This design was run with modified .lib files in place of the original ASAP7 PDK's. Gate delays, capacitances and power were changed (see the excerpt below), so these are not the results of the original ASAP7. The PDK's .lef, .gds and wire RC files are unchanged.

===== src/rtl/sys_bus_xbar.sv =====
// sys_bus_xbar: registered single-master to NUM_SLV-slave bus with base/mask decode,
// wait states, timeout and decode-error response. Stats counters under BUS_XBAR_STATS_EN.
module sys_bus_xbar #(
  parameter int NUM_SLV = 4,
  parameter int ADDR_W  = 64,
  parameter int DATA_W  = 64,
  parameter logic [NUM_SLV*ADDR_W-1:0] SLV_BASE = {64'h0000_0000_2000_0000, 64'h0000_0000_1000_0000,
                                                   64'h0000_0000_8000_0000, 64'h0000_0000_0000_0000},
  parameter logic [NUM_SLV*ADDR_W-1:0] SLV_MASK = {4{64'hFFFF_FFFF_F000_0000}},
  parameter int TIMEOUT = 255
) (
  input  logic                      clk,
  input  logic                      rst_n,
  input  logic                      m_req,
  input  logic [ADDR_W-1:0]         m_addr,
  input  logic [DATA_W-1:0]         m_wdata,
  input  logic [2:0]                m_rd_ctrl,
  input  logic [2:0]                m_wr_ctrl,
  output logic                      m_ready,
  output logic [DATA_W-1:0]         m_rdata,
  output logic                      m_err,
  output logic [NUM_SLV-1:0]        s_req,
  output logic [ADDR_W-1:0]         s_addr,
  output logic [DATA_W-1:0]         s_wdata,
  output logic [2:0]                s_rd_ctrl,
  output logic [2:0]                s_wr_ctrl,
  input  logic [NUM_SLV-1:0]        s_ack,
  input  logic [NUM_SLV*DATA_W-1:0] s_rdata,
  output logic [31:0]               stat_txn,
  output logic [31:0]               stat_err
);

  typedef enum logic [1:0] {IDLE, ACCESS, RESP} state_t;

  localparam logic [15:0] TIMEOUT_C = 16'(TIMEOUT);

  state_t              state_q, state_d;
  logic [NUM_SLV-1:0]  req_d, hit;
  logic [ADDR_W-1:0]   addr_d;
  logic [DATA_W-1:0]   wdata_d, rdata_d, sel_rdata;
  logic [2:0]          rd_d, wr_d;
  logic                ready_d, err_d, found, ack_hit;
  logic [15:0]         cnt_q, cnt_d;

  always_comb begin
    state_d   = state_q;
    req_d     = s_req;
    addr_d    = s_addr;
    wdata_d   = s_wdata;
    rd_d      = s_rd_ctrl;
    wr_d      = s_wr_ctrl;
    ready_d   = 1'b0;
    rdata_d   = m_rdata;
    err_d     = m_err;
    cnt_d     = cnt_q;
    hit       = '0;
    found     = 1'b0;
    sel_rdata = '0;

    // Lowest-indexed matching window wins when windows overlap.
    for (int i = 0; i < NUM_SLV; i++) begin
      if (!found && ((m_addr & SLV_MASK[i*ADDR_W +: ADDR_W]) == SLV_BASE[i*ADDR_W +: ADDR_W])) begin
        hit[i] = 1'b1;
        found  = 1'b1;
      end
      if (s_req[i]) sel_rdata = s_rdata[i*DATA_W +: DATA_W];
    end
    ack_hit = |(s_ack & s_req);

    case (state_q)
      IDLE: begin
        if (m_req && (m_rd_ctrl != 3'd0 || m_wr_ctrl != 3'd0)) begin
          if ((m_rd_ctrl != 3'd0 && m_wr_ctrl != 3'd0) || !found) begin
            state_d = RESP;
            ready_d = 1'b1;
            err_d   = 1'b1;
            rdata_d = '0;
          end else begin
            state_d = ACCESS;
            req_d   = hit;
            addr_d  = m_addr;
            wdata_d = m_wdata;
            rd_d    = m_rd_ctrl;
            wr_d    = m_wr_ctrl;
            cnt_d   = '0;
          end
        end
      end
      ACCESS: begin
        // An ack on the timeout edge still completes as a normal data response.
        if (ack_hit) begin
          state_d = RESP;
          req_d   = '0;
          ready_d = 1'b1;
          err_d   = 1'b0;
          rdata_d = (s_rd_ctrl != 3'd0) ? sel_rdata : '0;
        end else if (cnt_q + 16'd1 == TIMEOUT_C) begin
          state_d = RESP;
          req_d   = '0;
          ready_d = 1'b1;
          err_d   = 1'b1;
          rdata_d = '0;
        end else begin
          cnt_d = cnt_q + 16'd1;
        end
      end
      RESP: begin
        state_d = IDLE;
        cnt_d   = '0;
      end
      default: state_d = IDLE;
    endcase
  end

  always_ff @(posedge clk) begin
    if (!rst_n) begin
      state_q   <= IDLE;
      s_req     <= '0;
      s_addr    <= '0;
      s_wdata   <= '0;
      s_rd_ctrl <= '0;
      s_wr_ctrl <= '0;
      m_ready   <= 1'b0;
      m_rdata   <= '0;
      m_err     <= 1'b0;
      cnt_q     <= '0;
    end else begin
      state_q   <= state_d;
      s_req     <= req_d;
      s_addr    <= addr_d;
      s_wdata   <= wdata_d;
      s_rd_ctrl <= rd_d;
      s_wr_ctrl <= wr_d;
      m_ready   <= ready_d;
      m_rdata   <= rdata_d;
      m_err     <= err_d;
      cnt_q     <= cnt_d;
    end
  end

`ifdef BUS_XBAR_STATS_EN
  logic [31:0] txn_q, errc_q;

  // Saturating counters, updated on the cycle the response strobe is high.
  always_ff @(posedge clk) begin
    if (!rst_n) begin
      txn_q  <= '0;
      errc_q <= '0;
    end else if (m_ready) begin
      if (txn_q != 32'hFFFF_FFFF) txn_q <= txn_q + 32'd1;
      if (m_err && errc_q != 32'hFFFF_FFFF) errc_q <= errc_q + 32'd1;
    end
  end

  assign stat_txn = txn_q;
  assign stat_err = errc_q;
`else
  assign stat_txn = '0;
  assign stat_err = '0;
`endif

endmodule


===== config.mk =====
export PLATFORM = asap7
export DESIGN_NAME = sys_bus_xbar
export DESIGN_NICKNAME = d
export VERILOG_FILES = /design/src/rtl/sys_bus_xbar.sv
export SDC_FILE = /design/constraint.sdc
export NUM_CORES = 1
export LEC_CHECK = 0
export BC_NLDM_LIB_FILES = /design/modified/asap7sc7p5t_AO_RVT_FF_nldm_211120.lib /design/modified/asap7sc7p5t_INVBUF_RVT_FF_nldm_220122.lib /design/modified/asap7sc7p5t_OA_RVT_FF_nldm_211120.lib /design/modified/asap7sc7p5t_SIMPLE_RVT_FF_nldm_211120.lib /design/modified/asap7sc7p5t_SEQ_RVT_FF_nldm_220123.lib
export BUFFER_PORTS_ARGS = -buffer_cell BUFx2_ASAP7_75t_R
export CAP_MARGIN = 25
export CORE_AREA = 1 1 21.8 22
export CORNER = BC
export DETAILED_ROUTE_END_ITERATION = 7
export DIE_AREA = 0 0 22.8 23
export HOLD_SLACK_MARGIN = 5.0
export MAX_ROUTING_LAYER = M5
export PLACE_DENSITY = 0.67
export SLEW_MARGIN = 40
export SYNTH_ARGS = -nofsm -noshare
export SYNTH_HDL_FRONTEND = slang
export SYNTH_SLANG_ARGS = --single-unit
export TNS_END_PERCENT = 100

===== constraint.sdc =====
# times in ps, capacitances in fF
create_clock -name clk -period 515 [get_ports clk]
set_input_delay 77.25 -clock clk [delete_from_list [all_inputs] [get_ports clk]]
set_output_delay 77.25 -clock clk [all_outputs]
set_load 5 [all_outputs]

===== asap7_excerpts/config.mk =====
# Excerpt of asap7/config.mk
# A value set with ?= is a default, which the design's own settings replace.
export DONT_USE_CELLS          = *x1p*_ASAP7* *xp*_ASAP7*
export DONT_USE_CELLS          += SDF* ICG*
export IO_PLACER_H             ?= M4
export IO_PLACER_V             ?= M5
export PLACE_DENSITY ?= 0.60
export MIN_ROUTING_LAYER       ?= M2
export MIN_CLK_ROUTING_LAYER   ?= M4
export MAX_ROUTING_LAYER       ?= M7

===== asap7_excerpts/tech.lef =====
# Excerpt of asap7/lef/asap7_tech_1x_201209.lef
LAYER M2
  TYPE ROUTING ;
  DIRECTION HORIZONTAL ;
  WIDTH 0.018 ;
  PITCH 0.045 0.036 ;
END M2
LAYER M3
  TYPE ROUTING ;
  DIRECTION VERTICAL ;
  PITCH 0.036 ;
  WIDTH 0.018 ;
END M3
LAYER M4
  TYPE ROUTING ;
  DIRECTION HORIZONTAL ;
  PITCH 0.048 ;
  WIDTH 0.024 ;
END M4
LAYER M5
  TYPE ROUTING ;
  DIRECTION VERTICAL ;
  PITCH 0.048 ;
  WIDTH 0.024 ;
END M5
LAYER M6
  TYPE ROUTING ;
  DIRECTION HORIZONTAL ;
  PITCH 0.064 ;
  WIDTH 0.032 ;
END M6
LAYER M7
  TYPE ROUTING ;
  DIRECTION VERTICAL ;
  PITCH 0.064 ;
  WIDTH 0.032 ;
  TYPE ROUTING ;
  DIRECTION VERTICAL ;
END M7
# Excerpt of asap7/lef/asap7sc7p5t_28_R_1x_220121a.lef
SITE asap7sc7p5t
  CLASS CORE ;
  SIZE 0.054 BY 0.270 ;
END asap7sc7p5t

===== asap7_excerpts/setRC.tcl =====
# Excerpt of asap7/setRC.tcl
# kohm/um and fF/um, for estimates until the routed wires are extracted.
set_layer_rc -layer M2 -resistance 4.62311E-02 -capacitance 1.84542E-01
set_layer_rc -layer M3 -resistance 3.63251E-02 -capacitance 1.53955E-01
set_layer_rc -layer M4 -resistance 2.03083E-02 -capacitance 1.89434E-01
set_layer_rc -layer M5 -resistance 1.93005E-02 -capacitance 1.71593E-01
set_layer_rc -layer M6 -resistance 1.18619E-02 -capacitance 1.76146E-01
set_layer_rc -layer M7 -resistance 1.25311E-02 -capacitance 1.47030E-01
set_wire_rc -signal -resistance 3.23151E-02 -capacitance 1.73323E-01
set_wire_rc -clock -resistance 5.13971E-02 -capacitance 1.44549E-01

===== asap7_excerpts/modified/cells.lib =====
/* modified .lib (not the original values) */
/* Excerpt of the modified library that the flow read. Cells: for some kinds of gate, the type with
   the most instances after synthesis (run 1). Some cells of the worst setup path after layout (run
   1) are included. Some of that path's arcs have their delay table, with only the index points near
   the path's slews and loads. Further tables are examples, with their first few index points only.
   Units and nominal conditions, the same in each file, are given once. Other cells, attributes and
   tables are omitted. */
/* /design/modified/asap7sc7p5t_AO_RVT_FF_nldm_211120.lib (modified) */
library (asap7sc7p5t_AO_RVT_FF_nldm_211120) {
  delay_model : table_lookup;
  capacitive_load_unit (1,ff);
  leakage_power_unit : "1pW";
  time_unit : "1ps";
  voltage_unit : "1V";
  nom_voltage : 0.77;
  lu_table_template (delay_template_7x7_x1) {
    variable_1 : input_net_transition;
    variable_2 : total_output_net_capacitance;
  }
  cell (AO21x1_ASAP7_75t_R) {
    area : 0.08748;
    leakage_power () {
      value : 54.9501;
    }
    pin (Y) {
      direction : output;
      function : "(A1 * A2) + (B)";
      max_capacitance : 46.08;
      timing () {
        related_pin : "A1";
        timing_sense : positive_unate;
        timing_type : combinational;
        cell_rise (delay_template_7x7_x1) {
          index_1 ("5, 10");
          index_2 ("0.72, 1.44");
          values ( \
            "8.12163, 9.6199", \
            "8.69992, 10.2006" \
          );
        }
      }
    }
    pin (A1) {
      direction : input;
      capacitance : 0.545607;
      rise_capacitance : 0.545607;
      fall_capacitance : 0.538205;
    }
    pin (A2) {
      direction : input;
      capacitance : 0.558072;
      rise_capacitance : 0.558072;
      fall_capacitance : 0.557921;
    }
    pin (B) {
      direction : input;
      capacitance : 0.558327;
      rise_capacitance : 0.5516;
      fall_capacitance : 0.558327;
    }
  }
}
/* /design/modified/asap7sc7p5t_INVBUF_RVT_FF_nldm_220122.lib (modified) */
library (asap7sc7p5t_INVBUF_RVT_FF_nldm_211120) {
  lu_table_template (delay_template_7x7_x1) {
    variable_1 : input_net_transition;
    variable_2 : total_output_net_capacitance;
  }
  power_lut_template (power_template_7x7_x1) {
    variable_1 : input_transition_time;
    variable_2 : total_output_net_capacitance;
  }
  cell (BUFx2_ASAP7_75t_R) {
    area : 0.0729;
    leakage_power () {
      value : 90.4577;
    }
    pin (Y) {
      direction : output;
      function : "A";
      max_capacitance : 92.16;
      timing () {
        related_pin : "A";
        timing_sense : positive_unate;
        timing_type : combinational;
        cell_fall (delay_template_7x7_x1) {
          index_1 ("80, 160");
          index_2 ("2.88, 5.76, 11.52");
          values ( \
            "29.1818, 32.8454, 39.3809", \
            "37.7727, 41.7687, 48.4334" \
          );
        }
      }
      internal_power () {
        related_pin : "A";
        rise_power (power_template_7x7_x1) {
          index_1 ("5, 10, 20");
          index_2 ("1.44, 2.88, 5.76");
          values ( \
            "0.202776, 0.21203, 0.221852", \
            "0.196707, 0.204764, 0.214115", \
            "0.191553, 0.197183, 0.202191" \
          );
        }
      }
    }
    pin (A) {
      direction : input;
      capacitance : 0.467404;
      rise_capacitance : 0.467404;
      fall_capacitance : 0.467132;
    }
  }
  cell (BUFx3_ASAP7_75t_R) {
    area : 0.08748;
    pin (Y) {
      direction : output;
      function : "A";
      max_capacitance : 92.16;
      timing () {
        related_pin : "A";
        timing_sense : positive_unate;
        timing_type : combinational;
        cell_rise (delay_template_7x7_x1) {
          index_1 ("5, 10");
          index_2 ("46.08, 92.16");
          values ( \
            "47.4644, 84.5056", \
            "48.8172, 85.8601" \
          );
        }
        cell_fall (delay_template_7x7_x1) {
          index_1 ("20, 40, 80");
          index_2 ("23.04, 46.08, 92.16");
          values ( \
            "31.9328, 48.2091, 80.7038", \
            "36.4559, 52.7407, 85.2002", \
            "42.7819, 59.1041, 91.4532" \
          );
        }
      }
    }
    pin (A) {
      direction : input;
      capacitance : 0.561746;
      rise_capacitance : 0.561626;
      fall_capacitance : 0.561746;
    }
  }
  cell (INVx1_ASAP7_75t_R) {
    area : 0.04374;
    leakage_power () {
      value : 21.8529;
    }
    pin (Y) {
      direction : output;
      function : "!A";
      max_capacitance : 46.08;
      timing () {
        related_pin : "A";
        timing_sense : negative_unate;
        timing_type : combinational;
        cell_fall (delay_template_7x7_x1) {
          index_1 ("80, 160");
          index_2 ("0.72, 1.44");
          values ( \
            "10.4455, 14.8725", \
            "12.6394, 18.5444" \
          );
        }
      }
    }
    pin (A) {
      direction : input;
      capacitance : 0.608507;
      rise_capacitance : 0.608473;
      fall_capacitance : 0.608507;
    }
  }
}
/* /design/modified/asap7sc7p5t_OA_RVT_FF_nldm_211120.lib (modified) */
library (asap7sc7p5t_OA_RVT_FF_nldm_211120) {
  lu_table_template (delay_template_7x7_x1) {
    variable_1 : input_net_transition;
    variable_2 : total_output_net_capacitance;
  }
  power_lut_template (power_template_7x7_x1) {
    variable_1 : input_transition_time;
    variable_2 : total_output_net_capacitance;
  }
  cell (OA211x2_ASAP7_75t_R) {
    area : 0.11664;
    leakage_power () {
      value : 56.0337;
    }
    pin (Y) {
      direction : output;
      function : "(A1 * B * C) + (A2 * B * C)";
      max_capacitance : 92.16;
      timing () {
        related_pin : "A1";
        timing_sense : positive_unate;
        timing_type : combinational;
        cell_rise (delay_template_7x7_x1) {
          index_1 ("5, 10");
          index_2 ("1.44, 2.88");
          values ( \
            "12.1962, 14.0134", \
            "13.0906, 14.8475" \
          );
        }
      }
      internal_power () {
        related_pin : "C";
        when : "(!A1 * A2 * B)";
        rise_power (power_template_7x7_x1) {
          index_1 ("5, 10");
          index_2 ("1.44, 2.88, 5.76");
          values ( \
            "0.261221, 0.26805, 0.27856", \
            "0.258798, 0.265396, 0.275997" \
          );
        }
      }
    }
    pin (A1) {
      direction : input;
      capacitance : 0.551989;
      rise_capacitance : 0.547372;
      fall_capacitance : 0.551989;
    }
    pin (A2) {
      direction : input;
      capacitance : 0.581827;
      rise_capacitance : 0.581468;
      fall_capacitance : 0.581827;
    }
    pin (B) {
      direction : input;
      capacitance : 0.445757;
      rise_capacitance : 0.445757;
      fall_capacitance : 0.438897;
    }
    pin (C) {
      direction : input;
      capacitance : 0.456206;
      rise_capacitance : 0.456206;
      fall_capacitance : 0.447925;
    }
  }
}
/* /design/modified/asap7sc7p5t_SIMPLE_RVT_FF_nldm_211120.lib (modified) */
library (asap7sc7p5t_SIMPLE_RVT_FF_nldm_250407) {
  lu_table_template (delay_template_7x7) {
    variable_1 : input_net_transition;
    variable_2 : total_output_net_capacitance;
  }
  cell (AND3x1_ASAP7_75t_R) {
    area : 0.08748;
    cell_leakage_power : 34.8204;
    leakage_power () {
      value : 34.8204;
    }
    pin (Y) {
      direction : output;
      function : "(A * B * C)";
      max_capacitance : 46.08;
      timing () {
        related_pin : "A";
        timing_sense : positive_unate;
        timing_type : combinational;
        cell_rise (delay_template_7x7) {
          index_1 ("5, 10");
          index_2 ("0.72, 1.44");
          values ( \
            "12.1861, 14.1667", \
            "13.1577, 15.1272" \
          );
        }
      }
    }
    pin (A) {
      direction : input;
      capacitance : 0.679455;
      rise_capacitance : 0.678519;
      fall_capacitance : 0.679455;
    }
    pin (B) {
      direction : input;
      capacitance : 0.636945;
      rise_capacitance : 0.636945;
      fall_capacitance : 0.625327;
    }
    pin (C) {
      direction : input;
      capacitance : 0.671234;
      rise_capacitance : 0.671234;
      fall_capacitance : 0.658817;
    }
  }
  cell (MAJx2_ASAP7_75t_R) {
    area : 0.13122;
    cell_leakage_power : 83.4013;
    leakage_power () {
      value : 83.4013;
    }
    pin (Y) {
      direction : output;
      function : "(A * B) + (A * C) + (B * C)";
      max_capacitance : 92.16;
      timing () {
        related_pin : "A";
        timing_sense : positive_unate;
        timing_type : combinational;
        cell_rise (delay_template_7x7) {
          index_1 ("5, 10, 20");
          index_2 ("1.44, 2.88");
          values ( \
            "11.2197, 12.9555", \
            "12.1948, 13.928", \
            "14.1237, 15.8517" \
          );
        }
      }
    }
    pin (A) {
      direction : input;
      capacitance : 0.52147;
      rise_capacitance : 0.52147;
      fall_capacitance : 0.521229;
    }
    pin (B) {
      direction : input;
      capacitance : 0.988053;
      rise_capacitance : 0.979324;
      fall_capacitance : 0.988053;
    }
    pin (C) {
      direction : input;
      capacitance : 0.850877;
      rise_capacitance : 0.848863;
      fall_capacitance : 0.850877;
    }
  }
  cell (NAND2x1_ASAP7_75t_R) {
    area : 0.08748;
    cell_leakage_power : 38.7021;
    leakage_power () {
      value : 38.7021;
    }
    pin (Y) {
      direction : output;
      function : "(!A) + (!B)";
      max_capacitance : 46.08;
      timing () {
        related_pin : "A";
        timing_sense : negative_unate;
        timing_type : combinational;
        cell_rise (delay_template_7x7) {
          index_1 ("5, 10, 20");
          index_2 ("0.72, 1.44");
          values ( \
            "7.28964, 9.17177", \
            "8.83034, 10.7237", \
            "11.5566, 13.8094" \
          );
        }
      }
    }
    pin (A) {
      direction : input;
      capacitance : 0.895553;
      rise_capacitance : 0.895553;
      fall_capacitance : 0.867607;
    }
    pin (B) {
      direction : input;
      capacitance : 0.896856;
      rise_capacitance : 0.89552;
      fall_capacitance : 0.896856;
    }
  }
  cell (NOR2x1_ASAP7_75t_R) {
    area : 0.08748;
    cell_leakage_power : 43.1205;
    leakage_power () {
      value : 43.1205;
    }
    pin (Y) {
      direction : output;
      function : "(!A * !B)";
      max_capacitance : 46.08;
      timing () {
        related_pin : "A";
        timing_sense : negative_unate;
        timing_type : combinational;
        cell_rise (delay_template_7x7) {
          index_1 ("5, 10, 20");
          index_2 ("0.72, 1.44");
          values ( \
            "5.35426, 6.84497", \
            "6.316, 7.85429", \
            "7.55503, 9.38909" \
          );
        }
      }
    }
    pin (A) {
      direction : input;
      capacitance : 1.04586;
      rise_capacitance : 1.01064;
      fall_capacitance : 1.04586;
    }
    pin (B) {
      direction : input;
      capacitance : 1.06002;
      rise_capacitance : 1.06002;
      fall_capacitance : 1.05814;
    }
  }
  cell (OR4x1_ASAP7_75t_R) {
    area : 0.10206;
    cell_leakage_power : 61.4611;
    leakage_power () {
      value : 61.4611;
    }
    pin (Y) {
      direction : output;
      function : "(A) + (B) + (C) + (D)";
      max_capacitance : 46.08;
      timing () {
        related_pin : "A";
        timing_sense : positive_unate;
        timing_type : combinational;
        cell_rise (delay_template_7x7) {
          index_1 ("5, 10, 20");
          index_2 ("0.72, 1.44");
          values ( \
            "5.94077, 7.16738", \
            "6.7896, 8.01769", \
            "7.95969, 9.21226" \
          );
        }
      }
    }
    pin (A) {
      direction : input;
      capacitance : 0.499267;
      rise_capacitance : 0.499267;
      fall_capacitance : 0.498089;
    }
    pin (B) {
      direction : input;
      capacitance : 0.46637;
      rise_capacitance : 0.457629;
      fall_capacitance : 0.46637;
    }
    pin (C) {
      direction : input;
      capacitance : 0.465374;
      rise_capacitance : 0.455746;
      fall_capacitance : 0.465374;
    }
    pin (D) {
      direction : input;
      capacitance : 0.479137;
      rise_capacitance : 0.468669;
      fall_capacitance : 0.479137;
    }
  }
  cell (TIELOx1_ASAP7_75t_R) {
    area : 0.04374;
    cell_leakage_power : 1.3226;
    leakage_power () {
      value : 1.3226;
    }
    pin (L) {
      direction : output;
      function : "0";
    }
  }
  cell (XNOR2x1_ASAP7_75t_R) {
    area : 0.17496;
    cell_leakage_power : 75.2077;
    leakage_power () {
      value : 75.2077;
    }
    pin (Y) {
      direction : output;
      function : "(A * B) + (!A * !B)";
      max_capacitance : 46.08;
      timing () {
        related_pin : "A";
        timing_sense : non_unate;
        timing_type : combinational;
        cell_rise (delay_template_7x7) {
          index_1 ("5, 10, 20");
          index_2 ("0.72, 1.44, 2.88");
          values ( \
            "6.59793, 8.36091, 11.7487", \
            "7.99358, 9.72334, 13.1084", \
            "10.1973, 12.3416, 15.9587" \
          );
        }
      }
    }
    pin (A) {
      direction : input;
      capacitance : 1.52991;
      rise_capacitance : 1.48929;
      fall_capacitance : 1.52991;
    }
    pin (B) {
      direction : input;
      capacitance : 1.54631;
      rise_capacitance : 1.5333;
      fall_capacitance : 1.54631;
    }
  }
}
/* /design/modified/asap7sc7p5t_SEQ_RVT_FF_nldm_220123.lib (modified) */
library (asap7sc7p5t_SEQ_RVT_FF_nldm_220123) {
  lu_table_template (delay_template_7x7) {
    variable_1 : input_net_transition;
    variable_2 : total_output_net_capacitance;
  }
  power_lut_template (passive_power_template_7x1) {
    variable_1 : input_transition_time;
  }
  cell (DFFHQNx1_ASAP7_75t_R) {
    area : 0.2916;
    leakage_power () {
      value : 131.107;
    }
    pin (QN) {
      direction : output;
      function : "IQN";
      max_capacitance : 46.08;
      timing () {
        related_pin : "CLK";
        timing_sense : non_unate;
        timing_type : rising_edge;
        cell_rise (delay_template_7x7) {
          index_1 ("5, 10");
          index_2 ("0.72, 1.44, 2.88");
          values ( \
            "20.928, 22.9934, 26.3704", \
            "21.9032, 23.944, 27.3248" \
          );
        }
      }
    }
    pin (CLK) {
      direction : input;
      capacitance : 0.428048;
      rise_capacitance : 0.424308;
      fall_capacitance : 0.428048;
      internal_power () {
        when : "(!D * !QN)";
        fall_power (passive_power_template_7x1) {
          index_1 ("5, 10");
          values ( \
            "0.59125, 0.586477" \
          );
        }
      }
    }
    pin (D) {
      direction : input;
      capacitance : 0.509507;
      rise_capacitance : 0.509507;
      fall_capacitance : 0.50779;
    }
    ff (IQN,IQNN) {
      clocked_on : "CLK";
      next_state : "!D";
    }
  }
}

The following results are with the modified .lib, not the original.
# ---- Use of the excerpt's cells after synthesis (run 1)
# cell count total_area_um2
set synth_cell_usage {}
lappend synth_cell_usage {INVx1 229 10.016}
lappend synth_cell_usage {DFFHQNx1 222 64.735}
lappend synth_cell_usage {OA211x2 168 19.596}
lappend synth_cell_usage {BUFx2 167 12.174}
lappend synth_cell_usage {NAND2x1 113 9.885}
lappend synth_cell_usage {AO21x1 81 7.086}
lappend synth_cell_usage {AND3x1 42 3.674}
lappend synth_cell_usage {OR4x1 17 1.735}
lappend synth_cell_usage {NOR2x1 6 0.525}
lappend synth_cell_usage {BUFx3 2 0.175}
lappend synth_cell_usage {XNOR2x1 1 0.175}
lappend synth_cell_usage {MAJx2 1 0.131}
lappend synth_cell_usage {TIELOx1 1 0.044}
lappend synth_cell_usage {{types not in the excerpt (20)} 208 26.054}
lappend synth_cell_usage {{all cells} 1258 156.006}

# ---- Slew, load and delay along the final worst setup path (run 1)
# Loads are pin plus wire capacitance. Wire resistance can move a delay away from a plain table lookup.
dict set report layout_path_start {
  kind {reg2out}
  launch_clock_arrival_ps 63.1
}
# cell pins edges input_wire_delay_ps input_slew_ps fanout load_fF arc_delay_ps
set layout_path_arcs {}
lappend layout_path_arcs {DFFHQNx1 CLK->QN rise->rise 0.0 9.7 1 0.60 21.5}
lappend layout_path_arcs {BUFx3 A->Y rise->rise 0.0 7.1 65 50.93 26.0}
lappend layout_path_arcs {INVx1 A->Y rise->fall 5.2 108.5 2 1.08 13.7}
lappend layout_path_arcs {BUFx3 A->Y fall->fall 0.0 20.2 66 46.77 32.7}
lappend layout_path_arcs {BUFx2 A->Y fall->fall 27.9 115.5 1 5.18 35.8}
dict set report layout_capture {
  arrival_time_ps 226.3
  required_ps 437.8
  slack_ps 211.4
}

The following results are with the modified .lib, not the original.
==> results of run 1 <==
worst reg2reg max path, delay by kind of cell (launching register included):
kind                   cells  stage delay, ps
buffers and inverters      2              49
AND/OR/NAND/NOR            1               9
AO/OA/AOI/OAI              4             146
flip-flops                 1              36
cell usage after synthesis:
cell type	instances	share of area, %
AOI21x1	2	0.15
OA211x2	168	13
TIELOx1	1	0.028
BUFx2	167	7.8
XNOR2x1	1	0.11
AO221x1	66	6.2
AND4x1	10	0.65
AO21x1	81	4.5
INVx1	229	6.4
AO22x1	1	0.084
NOR2x1	6	0.34
AOI211x1	2	0.22
OAI21x1	6	0.45
OR2x2	4	0.22
OR5x1	5	0.37
AO222x2	1	0.11
MAJx2	1	0.084
OA31x2	1	0.14
OR3x1	16	0.90
XOR2x2	1	0.10
AND5x1	2	0.15
BUFx3	2	0.11
OR4x1	17	1.1
NAND2x1	113	6.3
AO32x1	70	5.2
AND2x2	4	0.22
AND3x1	42	2.4
DFFHQNx1	222	41
AOI221x1	1	0.13
NOR3x1	3	0.31
AO211x2	1	0.15
BUFx6f	5	0.47
OA21x2	7	0.46
sequential cells by signal, indices dropped and copies added (netlist names):
| register | cells |
|---|---|
| s_wdata | 64 |
| m_ready | 1 |
| cnt_q | 16 |
| m_rdata | 64 |
| m_err | 1 |
| s_req | 4 |
| s_rd_ctrl | 3 |
| state_q | 2 |
| s_addr | 64 |
| s_wr_ctrl | 3 |
routing by layer:
layer | vias up | share of wire (%)
M2 | 7277 | 35
M6 | 0 | 0
M5 | 0 | 6.7
M3 | 1468 | 40
M4 | 370 | 18
M7 | - | 0
M1 | 5380 | -
layout make-up:
class,count,area (um2)
multi-input cells,632,68.2
tie cells,64,2.80
flip-flops and latches,222,64.7
fillers,2155,228
well taps,154,4.49
clock buffers,42,6.69
inverters,229,10.0
repair buffers,612,45.9
clock inverters,9,0.569
cell families after synthesis:
kind of cell	synth area share, %
flops	41.5
simple gates	13.0
xor+xnor	0.215
compound gates	30.4
fa+ha+maj	0.0841
other cells	0.0280
buf+inv	14.8
power groups by stage:
stage	clock network (uW)	registers (uW)	logic, uW
2_1_floorplan	0	545	51.8
3_3_place_gp	0	545	103
3_5_place_dp	0	545	104
4_1_cts	525	530	105
5_1_grt	546	529	110
6_report	515	530	106
per-stage QoR:
step | worst slack, ps | instance area (um2) | total power (uW) | util, %
after floorplan | 290 | 159 | 596 | -
after global placement | 217 | 195 | 648 | 45.2
after detailed placement | 217 | 195 | 649 | 45.3
after CTS | 201 | 203 | 1160 | 47.0
after global routing | 194 | 203 | 1180 | 47.2
final | 211 | 203 | 1150 | 47.2
worst min-delay path by stage:
stage	cells past startpoint	to	startpoint	slack (ps)
after CTS	1	m_err$_SDFFE_PN0P_	m_err$_SDFFE_PN0P_	24
final	1	m_err$_SDFFE_PN0P_	m_err$_SDFFE_PN0P_	24
after global placement	1	m_err$_SDFFE_PN0P_	m_err$_SDFFE_PN0P_	23
after detailed placement	1	m_err$_SDFFE_PN0P_	m_err$_SDFFE_PN0P_	23
after floorplan	1	m_err$_SDFFE_PN0P_	m_err$_SDFFE_PN0P_	22
after global routing	2	s_wdata[26]$_SDFFE_PN0P_	m_wdata[26]	21
==> results.txt, run 1 <==
The count of state elements after synthesis was 222; the depth of the worst register-to-register path was 7. The average detailed-routed wire length per instance was 2.71 um. The signal on the critical path passes through BUFx3 -> INVx1 -> BUFx3 -> BUFx2. The critical path starts at s_req[2]$_SDFFE_PN0P_. Peak supply drop: 2.03 mV.

The run gives 0 as the number of setup buffers added after CTS. The run gives 226 ps as the critical path data arrival time. Counting every instance in the synthesized netlist gives 1258. The floorplan has 77 rows.

The detailed-routed wire length on M3 was 2140 um. The number of max-capacitance violations reported was 0. The termination of the worst setup path is s_req[2].

The logs give 0 for the final-report setup violation count and 438 ps for the data required time at the worst endpoint. The internal portion of the total power is 883 uW. The number of vias per cell after detailed routing is 7.38, and the register-to-register path setup slack is 270 ps.

The fraction of the yosys area taken by sequential cells was 41.5%; the hold violation total from the final report was 0. The count of buffers inserted at the top-level ports came out at 600. For this design the static power due to leakage is 0.110 uW. The clock drives 222 sinks. The most prevalent standard cell on the critical path was BUFx3.

The startpoint identified for the worst register-to-register timing path is s_req[3]$_SDFFE_PN0P_. The category of cells accounting for the largest share of critical-path delay was buffers and inverters. Relative slew slack: 35.7%. The routed wire length was 5320 um; the final non-filler cell total was 1964.

Gates resized during post-CTS repair numbered 0. The worst-margin pin slew works out to 206 ps. The count of pins on the block boundary is 665, and the total iterations of the first detailed-routing run is 4. The deepest level of the CTS H-tree was 1. The top cell types in the final layout, fill and taps aside, are BUFx2, INVx1, DFFHQNx1. The horizontal die dimension is 22.8 um. The areal power density over the cells was 5650 mW/mm2; the M2 routing resource usage after global routing was 25.2%. The power spent charging and discharging nets is 267 uW.

The detailed router finished its first iteration with 556 violations. The number of clock buffers added by TritonCTS is 28. The estimated wirelength of the detail-placed design was 4020 um.

Synthesis instantiated 33 different standard cells from the library. The number of nets with antenna violations after detailed routing came out at 0. The capturing point of the worst reg2reg path is m_rdata[62]$_SDFFE_PN0P_. The net count of the finished layout is 2186. The worst hold path belongs to the class flip-flop to flip-flop. The tools report the total inserted antenna cells as 0.

The clock passes through at most 3 buffers. After global routing the overflow that remains totals 0. The floorplan step defined a core boundary enclosing 431 um2. Setup repair after global routing left no endpoint under its margin.

Measured along the y axis, the die boundary spans 23 um. The post-route clock period utilization is 58.9%. The tools report the number of warnings reported in the yosys synthesis log as 1. STA classifies the critical path startpoint as a flip-flop. The number of global-route vias before repair was 13200; the post-route clock skew was 4.97 ps. The effective utilization at floorplan came out at 36.2%. Type of the setup path with the least slack: flip-flop to output port. Global routing consumed, on the M3 layer, 20.1% of the routing resources. The share of final-layout standard cells stronger than drive strength 1 works out to 47.1%. For this run, the total global-route usage over all layers was measured as 15.0%.

In this run the number of cells on the critical path is 4. The run gives 9.2% as the combinational group share of total power. The run gives 0 as the number of buffers added to fix hold violations after cts. The buffers plus inverters on the worst setup path was 4. In this run the mean area of a mapped cell was 0.124 um2. Entering global routing, the biggest net connects 159 pins.

In this run, the clock network consumes 44.8% of the power. The congestion estimate from routability-driven global placement came to 0.665. Leaving out fill and tap cells, the most frequent cell in the layout is BUFx2. For this block, wires on M2 add up to 1840 um. For the top achievable clock speed, the log shows 3290 MHz.

For this design, the slowest cell found on the critical path is BUFx2. The worst setup path is captured at an output port. TritonCTS built the clock tree. The die covers 524 um2. The global-route wire length before repair came out at 7720 um. The run finished with clean final reports. For this run, design rule violations remaining after detail routing come to 0.

The tools report the power share of the sequential group as 46.1%. The highest-utilization routing layer at the global route stage was M2. The root buffer selected by CTS is BUFx4. The synthesized netlist occupies a cell area of 156 um2. The area overhead of the layout relative to synthesis works out to 30.4%. The tools report the placed cell count as 1911.

For the number of pins with negative max-slew slack in the final report, the log shows 0. For this run, the slowest stage of the critical path takes 36 ps. The largest fanout on the critical path is 66, and the source-to-sink clock delay at the later pin of the worst-skew pair is 64 ps. Detailed routing placed a total of 979 um of wire on M4. Hold is met by 23.5 ps. The worst path needs 304 ps of the cycle, external delays included. For this block, the via count after detailed routing is 14500. The M4 usage came out at 7.57%. The switching part of the total power was 23.2%.

After clock tree synthesis, the clock-pin slew on the worst setup and hold paths is 10 ps. Summed over all failing endpoints, the final setup total negative slack is 0 ps.
Note: power is estimated with default switching activity, not from simulation.
==> run 2: changes to the inputs <==
--- a/config.mk
+++ b/config.mk
@@ -5,16 +5,17 @@
 export SDC_FILE = /design/constraint.sdc
 export NUM_CORES = 1
 export LEC_CHECK = 0
+export ABC_AREA = 1
 export BC_NLDM_LIB_FILES = /design/modified/asap7sc7p5t_AO_RVT_FF_nldm_211120.lib /design/modified/asap7sc7p5t_INVBUF_RVT_FF_nldm_220122.lib /design/modified/asap7sc7p5t_OA_RVT_FF_nldm_211120.lib /design/modified/asap7sc7p5t_SIMPLE_RVT_FF_nldm_211120.lib /design/modified/asap7sc7p5t_SEQ_RVT_FF_nldm_220123.lib
 export BUFFER_PORTS_ARGS = -buffer_cell BUFx2_ASAP7_75t_R
 export CAP_MARGIN = 25
-export CORE_AREA = 1 1 21.8 22
+export CORE_MARGIN = 1
+export CORE_UTILIZATION = 41
 export CORNER = BC
 export DETAILED_ROUTE_END_ITERATION = 7
-export DIE_AREA = 0 0 22.8 23
 export HOLD_SLACK_MARGIN = 5.0
 export MAX_ROUTING_LAYER = M5
-export PLACE_DENSITY = 0.67
+export PLACE_DENSITY = 0.73
 export SLEW_MARGIN = 40
 export SYNTH_ARGS = -nofsm -noshare
 export SYNTH_HDL_FRONTEND = slang
==> constraint.sdc (replaced) <==
# times in ps, capacitances in fF
create_clock -name clk -period 250 [get_ports clk]
set_input_delay 37.5 -clock clk [delete_from_list [all_inputs] [get_ports clk]]
set_output_delay 37.5 -clock clk [all_outputs]
set_load 5 [all_outputs]
The following results are with the modified .lib, not the original.
==> run 2 against run 1 <==
Largest cell class unchanged; synthesized area grew 24%; design area grew 21%; cell count grew 22%; clock power grew 88%; highest routed layer unchanged; die area grew 7.7%.
==> results.txt, run 2 <==
The library cell used most frequently in the layout, excluding fill and tap cells, is BUFx2. For this run the aggregate overflow at the end of global routing stands at 0. Leaving out fill and tap cells, the most frequent cells in the layout are BUFx2, INVx1, DFFHQNx1. For this design the static power due to leakage is 0.123 uW. For this run, the register share of the synthesized area comes to 33.3%.

The area share of the largest cell type after synthesis was 33.3%. Registers take 64.7 um2. The average instance in the mapped netlist occupies 0.120 um2.

In this run the tightest slew margin relative to its limit is 54.5%. Measured on the finished design, the core utilization comes to 52.7%. In the final layout, the registers with the most flip-flops are m_rdata: 64 flops, s_addr: 64 flops, s_wdata: 64 flops. Counting distinct cell types in the post-synthesis netlist gives 26.

After synthesis, the most frequently instantiated cells are INVx1, DFFHQNx1, BUFx2, OR4x1, AOI211x1. In the synthesized netlist, the number of instances is 1615. The effective utilization at floorplan was 41.4%. For this run, design rule violations remaining after detail routing come to 0.

The root buffer cell chosen for the clock tree is BUFx8. The count of nets left with antenna violations once routing finished came out at 0. The tightest hold path in the finished design has a slack of 7.34 ps. The share of async-settable or async-resettable flops after synthesis works out to 0%.

The tools report the global-route wire length before repair as 8760 um. The filler cells instantiated in the layout total 2351. Areal power density over the cells: 9590 mW/mm2.

The routed design could run at a clock period as short as 217 ps. The largest fanout on the critical path is 66, and the area of the core is 469 um2. Sorting the synthesized cells by area gives the leading types as DFFHQNx1, AOI211x1, INVx1.

For the deepest level of the CTS H-tree, the log shows 1. The clock arrives with 5.46 ps of skew. Setup repair after global routing left no endpoint under its margin. The post-synthesis share of cell area spent on xor and xnor gates is 0%. The first TritonRoute pass finished after 5 iterations. The worst setup path is of the flip-flop to output port kind.

The number of antenna diodes in the final layout is 0. The design draws 2370 uW. The sort of element at the end of the critical path was an output port. Summing over every cut layer, the via total after detailed routing is 17100. After the first detailed-routing iteration, the DRC count stood at 461.

Entering global routing, the biggest net connects 71 pins. At the end of routability-driven placement, the weighted congestion stood at 0.693. The clock-pin transition on the worst setup and hold timing paths is 12 ps. After detailed routing, the average wire length per cell comes to 2.42 um. For this design, the sink count on the clock tree is 222. The post-route netlist has 38.6% of its cells at a drive strength greater than 1. The cell area that synthesis handed to floorplanning was 194 um2. The maximum clock path buffer count came out at 3. The hold violation total from the final report was 0. For this block, the routed nets add up to 5810 um of wire.

Across every metal layer, demand over resource in global routing totals 15.5%. The multi-input combinational cells in the finished layout cover a total of 98.1 um2. During I/O placement, the number of pins put on the boundary was 665. Max-cap violations in this run came to 0. The run gives 565 um2 as the die area. Type of element launching the critical path: a flip-flop. Using the TritonRoute via totals, the vias-per-cell ratio works out to 7.11. The number of global-route vias before repair came out at 16600. Dominant combinational cell family by area after synthesis: compound AO/OA/AOI/OAI gates.

Final-report setup violation count: 0. STA puts the critical path data arrival time at 179 ps. The fraction of the mapped netlist area in compound gates works out to 34.1%. TritonCTS built the clock tree.

From synthesis to final layout, the design area changed by 27.2%. The adder-cell area share of the yosys netlist is 0%, and the data required time at the worst endpoint is 213 ps. Number of pins with negative max-slew slack in the final report: 0.

The number of nets at the end of the flow came out at 2629. The placed cell count is 2263. Once layout is complete, the cells apart from fillers number 2400.

At the pin with the least slew margin, the transition time is 146 ps. Cell row count: 80. The worst path uses 86.6% of the clock period.

Across the VDD grid, the largest voltage drop is 9.65 mV. Measured along the x axis, the die boundary spans 23.8 um. Cell type with the highest aggregate area in the netlist: DFFHQNx1. The run finished with clean final reports. For the number of warnings reported in the yosys synthesis log, the log shows 1. Flip-flop cell with the highest count after synthesis: DFFHQNx1. Summed over all nets, the half-perimeter wirelength after detailed placement is 4510 um. The count of state elements after synthesis works out to 222.

For the clock buffer count from CTS, the log shows 15. The count of instances resized after the clock tree is built was 0; the source-to-sink clock delay at the later pin of the worst-skew pair was 55 ps. The height of the die works out to 23.8 um. The min-delay analysis places its worst path in the category input pin to flip-flop. The simple logic cell fraction of the synthesized area was 16.4%. The top achievable clock speed was 4620 MHz; the total negative slack was 0 ps. In the post-synthesis netlist, the cell with the most instances is INVx1. Input and output buffers added on the ports amount to 600.
[run 2: cell types whose count changed after synthesis, moves of 68 or more]
| cell | before | now |
|---|---|---|
| OAI21x1 | 6 | 90 |
| OR4x1 | 17 | 114 |
| AOI21x1 | 2 | 97 |
| AO32x1 | 70 | 0 |
| INVx1 | 229 | 343 |
| AOI211x1 | 2 | 102 |
| OA211x2 | 168 | 1 |
| AO21x1 | 81 | 13 |
[run 2: worst max-delay path: stages, from the launching register on]
cell and delay, ps:
DFFHQNx1 24, INVx1 6, BUFx3 29, BUFx2 36
[run 2: worst paths after layout]
| kind | startpoint | to | slack, ps | depth (start not counted) |
|---|---|---|---|---|
| max reg2reg | cnt_q[0]$_SDFFE_PN0P_ | m_rdata[30]$_SDFFE_PN0P_ | 36 | 11 |
| max | s_req[2]$_SDFFE_PN0P_ | s_req[2] | 33 | 3 |
| min reg2reg | m_err$_SDFFE_PN0P_ | m_err$_SDFFE_PN0P_ | 21 | 1 |
| min | s_rdata[211] | m_rdata[19]$_SDFFE_PN0P_ | 7 | 4 |
[run 2: repair_timing]
action                    4_1_cts  5_1_grt
hold endpoints to repair      107        5
setup buffers                   0        0
hold buffers                  107        5
[run 2: final cells by class]
cell class	count	share of cell area, %
clock buffers	19	2.07
clock inverters	6	0.207
inverters	343	6.09
multi-input cells	838	39.7
flip-flops and latches	222	26.2
well taps	160	1.89
tie cells	64	1.13
repair buffers	748	22.7
[run 2: logic make-up after synthesis]
kind of cell / Yosys count
buffers and inverters: 554
AO/OA/AOI/OAI: 502
AND/OR/NAND/NOR: 336
flip-flops: 222
other: 1
[run 2: through the flow]
step	setup WS [ps]	area (um2)
2_1_floorplan	73.4	197
3_3_place_gp	40.9	233
3_5_place_dp	37.7	233
4_1_cts	38.4	247
5_1_grt	28.6	247
6_report	33.4	247
[run 2: power breakdown]
group          total [uW]  internal [uW]  switching, uW  leakage (uW)
combinational         310            140            169        0.0854
clock                 969            530            439       0.00550
sequential           1090           1090           1.14        0.0319
total                2370           1760            610         0.123
[run 2: per-layer routing]
layer	global-route usage [%]	wire length, um	vias to the layer above
M4	5.26	746	515
M1	-	-	6563
M3	23.5	2640	1380
M2	25.0	1930	8604
M7	-	0	-
M5	4.60	489	0
M6	-	0	0
==> run 3: changes to the inputs <==
--- a/config.mk
+++ b/config.mk
@@ -5,17 +5,16 @@
 export SDC_FILE = /design/constraint.sdc
 export NUM_CORES = 1
 export LEC_CHECK = 0
-export ABC_AREA = 1
 export BC_NLDM_LIB_FILES = /design/modified/asap7sc7p5t_AO_RVT_FF_nldm_211120.lib /design/modified/asap7sc7p5t_INVBUF_RVT_FF_nldm_220122.lib /design/modified/asap7sc7p5t_OA_RVT_FF_nldm_211120.lib /design/modified/asap7sc7p5t_SIMPLE_RVT_FF_nldm_211120.lib /design/modified/asap7sc7p5t_SEQ_RVT_FF_nldm_220123.lib
 export BUFFER_PORTS_ARGS = -buffer_cell BUFx2_ASAP7_75t_R
 export CAP_MARGIN = 25
-export CORE_MARGIN = 1
-export CORE_UTILIZATION = 41
+export CORE_AREA = 1 1 21.8 22
 export CORNER = BC
 export DETAILED_ROUTE_END_ITERATION = 7
+export DIE_AREA = 0 0 22.8 23
 export HOLD_SLACK_MARGIN = 5.0
 export MAX_ROUTING_LAYER = M5
-export PLACE_DENSITY = 0.73
+export PLACE_DENSITY = 0.69
 export SLEW_MARGIN = 40
 export SYNTH_ARGS = -nofsm -noshare
 export SYNTH_HDL_FRONTEND = slang
The following results are with the modified .lib, not the original.
==> run 3 against run 2 <==
Clock power grew 9%; design area shrank 4.1%; via count grew 1.2%; register-to-register slack lost 4 ps; global-route usage grew 1.9 points; non-clock buffer count grew 333; largest power group unchanged.
==> results.txt, run 3 (synthesis gave the netlist of run 1 again) <==
The run finished with clean final reports. The type of the setup path with the least slack is flip-flop to output port. The top achievable clock speed is 4250 MHz, and the count of instances resized after the clock tree is built is 0. Max-cap violations in this run came to 0. The cell depth of the worst min-delay path is 5. The largest fanout on the critical path was 66; the number of nets with antenna violations after detailed routing was 0. The final route contains 17300 vias. The floorplan step defined a die boundary enclosing 524 um2. After the first detailed-routing iteration, the DRC count stood at 598. The most critical setup path has its startpoint at s_req[3]$_SDFFE_PN0P_.

The final weighted congestion of routability-driven global placement is 0.685, and the overall global routing resource usage is 17.4%. The tools report the type of element launching the critical path as a flip-flop. Clock tree synthesis inserted a total of 30 buffers. The tools report the capturing point of the worst reg2reg path as m_rdata[53]$_SDFFE_PN0P_. TritonCTS built the clock tree. The logs give 9.25 ps for the final hold slack and 222 for the total number of clock tree sinks. Areal power density over the cells: 10500 mW/mm2. The hold violation total from the final report is 0, and the routed wire length is 6400 um. The share of final-layout standard cells stronger than drive strength 1 was 58.0%; the relative slew slack was 54.7%.

The depth of the worst register-to-register path was 8; the total inserted antenna cells was 0. The run gives 32 ps as the register-to-register path setup slack. The root buffer selected by CTS is BUFx4. Dividing the detail-routed via count by the number of cells gives 7.09.

The tools report the number of global-route vias before repair as 15700. The die is 23 um tall. Compared with the post-synthesis result, the final layout area differs by 51.8%. The total cell area at the placement stage was 196 um2. The worst setup path is captured at an output port. The largest registers in the layout are m_rdata: 64 flops, s_addr: 64 flops, s_wdata: 64 flops.

Setup total negative slack on the finished layout was measured at 0 ps. The post-route clock period utilization was 94.2%. Row generation in the floorplan step produced 77 rows. The static leakage came out at 0.131 uW. Walking the worst path, the cells encountered are INVx1 -> BUFx3 -> BUFx2. The data required time at the worst endpoint was 213 ps; the area of the core was 431 um2. In this run the horizontal extent of the chip is 22.8 um. Estimated wirelength of the detail-placed design: 4240 um. For the maximum clock path buffer count, the log shows 3.

The worst register-to-register path begins at cnt_q[0]$_SDFFE_PN0P_. Counting I/O delays and the setup requirement, the final critical path takes 235 ps. The run gives 104 as the largest net degree at the start of global routing. The worst-case IR drop observed on VDD is 5.29 mV. Leaving out fill and tap cells, the most frequent cell in the layout is BUFx2. STA puts the critical path data arrival time at 198 ps. The clock reaches the later pin of the worst-skew pair after 65 ps. Setup repair after global routing left no endpoint under its margin. For this design the top-level I/O count stands at 665. The worst hold path belongs to the class input pin to flip-flop.

The finished cells cover 237 um2. In the layout the commonest cells are BUFx2, INVx1, DFFHQNx1. The average detailed-routed wire length per instance was 2.63 um; the total iterations of the first detailed-routing run was 4. The number of pins with negative max-slew slack in the final report is 0, and the count of buffers inserted at the top-level ports is 600. After detailed routing, the number of remaining DRC violations is 0. The slowest stage of the critical path belongs to the cell BUFx3. At the pin with the least slew margin, the transition time is 145 ps. Setup violations remaining at the end of the flow were counted as 0. The path with the worst hold slack has its endpoint at s_req[2]$_SDFFE_PN0P_. The run gives 0 as the leftover overflow at the end of global routing. Clock skew on the completed layout was measured at 3.98 ps. The number of nets at the end of the flow is 2657. For the deepest level of the CTS H-tree, the log shows 1.

The worst hold path begins at m_addr[31]. For the effective utilization at floorplan, the log shows 36.2%. For this run, the slowest stage of the critical path takes 37 ps.

The first global-routing pass estimated 8980 um of wire. Clock-pin slew was measured on the worst setup and hold paths at 9 ps.
[run 3: routing by layer]
layer,track usage (%),vias up,wire length [um],share of wire (%)
M5,4.46,0,360,5.6
M1,-,6321,-,-
M2,28.0,8691,1990,31
M4,7.58,376,1150,18
M7,-,-,0,0
M3,25.6,1881,2890,45
M6,-,0,0,0
[run 3: report_power, final]
group	internal (uW)	leakage (uW)	switching [uW]
Clock	599	0.00593	458
Sequential	1090	0.0319	1.05
Combinational	197	0.0934	149
[run 3: worst max-delay path: cells and delay by family (launching register included)]
family	cells	cell delay, ps
buffers and inverters	3	77
DFF	1	23
[run 3: layout make-up]
type,count,area (um2)
fillers,1911,194
clock inverters,9,0.612
repair buffers,1081,79.5
well taps,154,4.49
flip-flops and latches,222,64.7
inverters,229,10.0
tie cells,64,2.80
clock buffers,43,6.47
multi-input cells,632,68.2
[run 3: through the flow]
step / utilization, % / total power (uW) / worst slack, ps / std cells
6_report: 54.9 / 2500 / 14.6 / 2434
4_1_cts: 53.9 / 2480 / 25.2 / 2371
3_5_place_dp: 45.5 / 1340 / 27.6 / 1922
2_1_floorplan: - / 1230 / 64.5 / 1321
5_1_grt: 54.9 / 2570 / 14.1 / 2434
3_3_place_gp: 45.5 / 1340 / 29.6 / 1922
[run 3: worst max-delay path by stage]
stage	cells after the start	slack, ps	to
CTS	3	25	s_req[3]
global placement	9	30	s_wdata[49]$_SDFFE_PN0P_
floorplan	9	64	s_addr[0]$_SDFFE_PN0P_
detailed placement	9	28	s_wdata[58]$_SDFFE_PN0P_
finish	3	15	s_req[3]
global route	3	14	s_req[3]
[run 3: timing repair]
action,4_1_cts,5_1_grt
hold endpoints to repair,173,63
hold buffers,397,63
setup buffers,0,0
